<file path="src/rtl/lc3b_types.sv">
// Shared LC-3b datapath types used by the cache hierarchy.
package lc3b_types;
    typedef logic [15:0]  lc3b_word;
    typedef logic [127:0] lc3b_cacheline;
endpackage

</file>
<file path="src/rtl/arb_priority_picker.sv">
// Combinational winner selection: fixed priority (RR_MODE=0) or round-robin
// starting just after the last completed grant (RR_MODE=1).
module arb_priority_picker #(
    parameter int NUM_CH  = 2,
    parameter int RR_MODE = 0
) (
    input  logic [NUM_CH-1:0]         req,
    input  logic [$clog2(NUM_CH)-1:0] last,
    output logic [$clog2(NUM_CH)-1:0] idx
);
    localparam int IDX_W = $clog2(NUM_CH);

    int               base;
    logic [IDX_W-1:0] cand;

    // Scan from the farthest candidate down so the nearest requester is
    // the final assignment and therefore wins.
    always_comb begin
        base = (RR_MODE != 0) ? int'(last) + 1 : 0;
        cand = '0;
        idx  = '0;
        for (int off = NUM_CH - 1; off >= 0; off--) begin
            cand = IDX_W'((base + off) % NUM_CH);
            if (req[cand]) idx = cand;
        end
    end
endmodule

</file>
<file path="src/rtl/cacheline_arbiter.sv">
// Arbitrates NUM_CH cacheline requesters onto one downstream port; one
// transaction at a time, with a one-cycle gap after each completion.
module cacheline_arbiter
    import lc3b_types::*;
#(
    parameter int NUM_CH  = 2,
    parameter int RR_MODE = 0
) (
    input  logic                         clk,
    input  logic                         rst_n,
    input  logic [NUM_CH-1:0]            m_read,
    input  logic [NUM_CH-1:0]            m_write,
    input  lc3b_word      [NUM_CH-1:0]   m_address,
    input  lc3b_cacheline [NUM_CH-1:0]   m_wdata,
    output logic [NUM_CH-1:0]            m_resp,
    output lc3b_cacheline [NUM_CH-1:0]   m_rdata,
    output logic                         s_read,
    output logic                         s_write,
    output lc3b_word                     s_address,
    output lc3b_cacheline                s_wdata,
    input  logic                         s_resp,
    input  lc3b_cacheline                s_rdata
);
    localparam int IDX_W = $clog2(NUM_CH);

    typedef enum logic [1:0] {IDLE, BUSY, GAP} state_t;

    state_t           state, state_d;
    logic [IDX_W-1:0] grant, grant_d;
    logic [IDX_W-1:0] last, last_d;
    logic [IDX_W-1:0] pick_idx;
    logic [NUM_CH-1:0] req;

    assign req     = m_read | m_write;
    assign m_rdata = {NUM_CH{s_rdata}};

    arb_priority_picker #(
        .NUM_CH  (NUM_CH),
        .RR_MODE (RR_MODE)
    ) u_picker (
        .req  (req),
        .last (last),
        .idx  (pick_idx)
    );

    // NOTE: sequential state uses non-blocking assignments so every flop
    // samples pre-edge values regardless of statement order.
    always_ff @(posedge clk or negedge rst_n) begin
        if (!rst_n) begin
            state <= IDLE;
            grant <= '0;
            last  <= IDX_W'(NUM_CH - 1);
        end else begin
            state <= state_d;
            grant <= grant_d;
            last  <= last_d;
        end
    end

    // NOTE: every output of this block is given a default first, so no path
    // through the case leaves a signal unassigned and no latch is inferred.
    always_comb begin
        state_d   = state;
        grant_d   = grant;
        last_d    = last;
        m_resp    = '0;
        s_read    = 1'b0;
        s_write   = 1'b0;
        s_address = '0;
        s_wdata   = '0;
        unique case (state)
            IDLE: begin
                if (|req) begin
                    grant_d = pick_idx;
                    state_d = BUSY;
                end
            end
            BUSY: begin
                // A simultaneous read and write is served as a write.
                s_write   = m_write[grant];
                s_read    = m_read[grant] & ~m_write[grant];
                s_address = m_address[grant];
                s_wdata   = m_wdata[grant];
                if (s_resp) begin
                    m_resp[grant] = 1'b1;
                    last_d        = grant;
                    state_d       = GAP;
                end
            end
            GAP:     state_d = IDLE;
            default: state_d = IDLE;
        endcase
    end
endmodule

</file>
<file path="config.mk">
export PLATFORM = ihp-sg13g2
export DESIGN_NAME = cacheline_arbiter
export DESIGN_NICKNAME = d
export VERILOG_FILES = /design/src/rtl/lc3b_types.sv /design/src/rtl/arb_priority_picker.sv /design/src/rtl/cacheline_arbiter.sv
export SDC_FILE = /design/constraint.sdc
export NUM_CORES = 1
export LEC_CHECK = 0
export BUFFER_PORTS_ARGS = -buffer_cell sg13g2_buf_2
export CAP_MARGIN = 10
export CELL_PAD_IN_SITES_DETAIL_PLACEMENT = 0
export CELL_PAD_IN_SITES_GLOBAL_PLACEMENT = 1
export CORE_AREA = 18 18 267 270
export CTS_CLUSTER_SIZE = 7
export DETAILED_ROUTE_END_ITERATION = 8
export DIE_AREA = 0 0 285 288
export PLACE_DENSITY = 0.59
export SETUP_SLACK_MARGIN = 0.4
export SYNTH_ARGS = -nofsm -noshare
export SYNTH_HDL_FRONTEND = slang
export SYNTH_SLANG_ARGS = --single-unit
</file>
<file path="constraint.sdc">
create_clock -name clk -period 0.9 [get_ports clk]
set_clock_uncertainty 0.05 [all_clocks]
set_input_delay 0 -clock clk [delete_from_list [all_inputs] [get_ports clk]]
set_output_delay 0 -clock clk [all_outputs]
set_load 0.03 [all_outputs]
</file>
==> summary.txt <==
Yosys cell types: 21
Pins over their fanout limit: 0
NumNets Final: 1,576
Final non-filler cell total: 1,152
CTS buffer count: 3
Worst VDD drop: 10.4 mV
Failing checks: setup timing
Worst hold margin: 19.5 ps
Cell area after placement: 0.00999 mm²
Die width: 285 µm
IO Pins: 827
H-Tree Depth: 1
Vias in the first global route: 6,569
GRT overflow: 0
Tapcell Cnt: 0
CP cell instances: nand2b_2 > buf_8 > buf_8 > buf_16 > buf_16 > a21oi_2 > buf_8
Die area: 0.0821 mm²
Most frequent cells after synthesis: 290 x nand2_1, 256 x buf_1, 110 x a21oi_2
Post-synth top flop: dfrbpq_1
Crit path max fanout: 8
Pwr Total: 16.8 mW
Family with the most delay on the worst path: buffers and inverters
Fmax: 0.976 GHz
Critical Path AT: 980 ps
Synth Instances: 761
Final GP Congestion: 0.640
Ant. Diodes: 0
Vias per std cell: 5.22
TNS Setup: -8380 ps
Yosys warns: 1
P per Cell Area: 1020 mW/mm²
Post-synthesis cell area: 0.00770 mm²
Register area: 151 µm²
Total iterations of the first detailed-routing run: 4
Clock-pin slew on the worst setup and hold paths: 20 ps
First-pass GRT wire length: 64,100 µm
Critical path's slowest cell: dfrbpq_1
FILL cells: 4,339
Simple-Gate Fraction of Synth Area: 28.6%
Synth Register Bits: 3
Multi-input combinational cell area: 0.00494 mm²
Slowest Stage Delay on Critical Path: 170 ps
Worst Max-Slew Pin Slew: 372 ps
Clk buf depth: 2
Syn-to-layout area delta: 113%
Share of post-route cells with drive strength above 1: 74.8%
Final Hold Viols: 0
Clock latency on the worst-skew pair: 120 ps
Residual DRC: 0
Area leader, netlist: nand2_1
Mean Syn Cell Area: 10.1 µm²
Synthesized Nets: 1,184
Xor/xnor cell area share of the yosys netlist: 0%
Synth top area share: 27.3%
Avg WL per Cell: 42.9 µm
Mux cell area share after synthesis: 0%
First DRT Iteration DRCs: 295
Register area share after synthesis: 1.91%
Max-slew violation count: 0
Hold Path Class: in -> async
Max cap viols: 0
Fin crit period: 1030 ps
Final cycle utilization of the critical path: 114%
Largest net degree at the start of global routing: 9
Initial Util: 12.4%
Outcome: complete, but fails checks
Synth top area cells: nand2_1 27%, buf_1 24%, a21oi_2 21%
Post-DP HPWL: 36,500 µm
Leakage: 3050 nW
Setup Slack @ Placement: -164 ps
WP buf/inv: 5
Fin area: 0.0164 mm²
Clk root buf: buf_8
Crit end category: output port
Sink Count: 3
Compound-cell area share of the yosys netlist: 25.3%
Final Util: 26.5%
Routed Antenna Nets: 0
Initial antenna violation count: 0
RSZ-0062 raised after global routing: true
Final setup vio count: 145
PortBufs: 442
Slew headroom: 85.1%
FF-to-FF setup slack: 160 ps
Required time worst endpoint: 850 ps
Most numerous cell on the critical path: buf_8
CTS tree: done
Cell Rows: 66
Final WS setup: -125 ps
Kind of critical path: reg -> out
DRT Wirelength: 49,400 µm
Via count: 6,017
Most common cell in the synthesized netlist: nand2_1
Core area: 0.0620 mm²
DIE HEIGHT: 288 µm
Tot GR Track Use: 7.20%
Worst Setup Start Kind: flop
Cell Count Post-Placement: 1,003
Largest family of logic cells by synthesized area: buffers and inverters
cell type report:
type                    count  area share, %
inverters                   3          0.276
clock inverters             1         0.0331
flip-flops and latches      3          0.916
multi-input cells         449           30.1
clock buffers               3          0.431
repair buffers            693           68.3
sequential cells by signal, summed over array words and instances, names as in the netlist:
| signal | count |
|---|---|
| state | 2 |
| grant | 1 |
worst reg2reg max path, stage by stage (launching register included):
cell,delay (ps)
dfrbpq_2,220
buf_16,110
inv_16,50
buf_16,90
a22oi_1,90
cell families after synthesis:
kind of cell | after synthesis
compound gates | 149
flops | 3
buf+inv | 309
simple gates | 300
report_power, final:
group | switching, mW | total (mW) | internal (mW)
sequential | 0.0305 | 0.263 | 0.233
combinational | 7.52 | 16.2 | 8.71
clock | 0.0654 | 0.315 | 0.247
cell usage in the layout (no fill, tap or decap):
master         netlist  layout
nand2_1            290     137
dfrbpq_2             0       2
o21ai_1              1       1
nor2_1               2       1
or2_1                1       1
buf_8               10     182
nand3_1              1       1
inv_1                2       3
nor2_2               0       1
nor2b_2              0       1
buf_4               15      12
buf_1              256      15
nand2b_2             1       1
nand3b_1             1       1
nor3_2               0       2
nor4_2               0       1
buf_2                2     315
inv_16               0       1
dfrbpq_1             3       1
buf_16              23      44
nand2_2              0     153
a21oi_2            110     147
dlygate4sd2_1        0     128
a22oi_1              1       1
path summary, 6_finish.rpt:
check	startpoint	to	cells after the start
worst max-delay path	state[1]$_DFFE_PN0P_	s_wdata[106]	7
worst min-delay path	rst_n	state[0]$_DFFE_PN0P_	1
worst max register to register	grant$_DFFE_PN0P_	grant$_DFFE_PN0P_	4
worst min register to register	state[1]$_DFFE_PN0P_	state[0]$_DFFE_PN0P_	3
max in group asynchronous	rst_n	grant$_DFFE_PN0P_	1
min in group clk	s_resp	state[0]$_DFFE_PN0P_	3
layer usage:
metal / global-route usage, % / vias up / routed length [µm]
Metal5: 0.0714 / - / 156
Metal2: 16.6 / 3011 / 26000
Metal4: 0.0929 / 4 / 577
Metal3: 12.4 / 74 / 22600
Metal1: - / 2928 / -
what timing repair did:
| action | in CTS | in global routing |
|---|---|---|
| setup buffers | 2 | 15 |
| pin swaps | 88 | 69 |
| hold buffers | 128 | 0 |
| cloned | 0 | 0 |
| hold endpoints to repair | 256 | 0 |
| setup endpoints to repair | 151 | 407 |
| gates resized for setup | 395 | 338 |
Note: power is estimated with default switching activity, not from simulation.
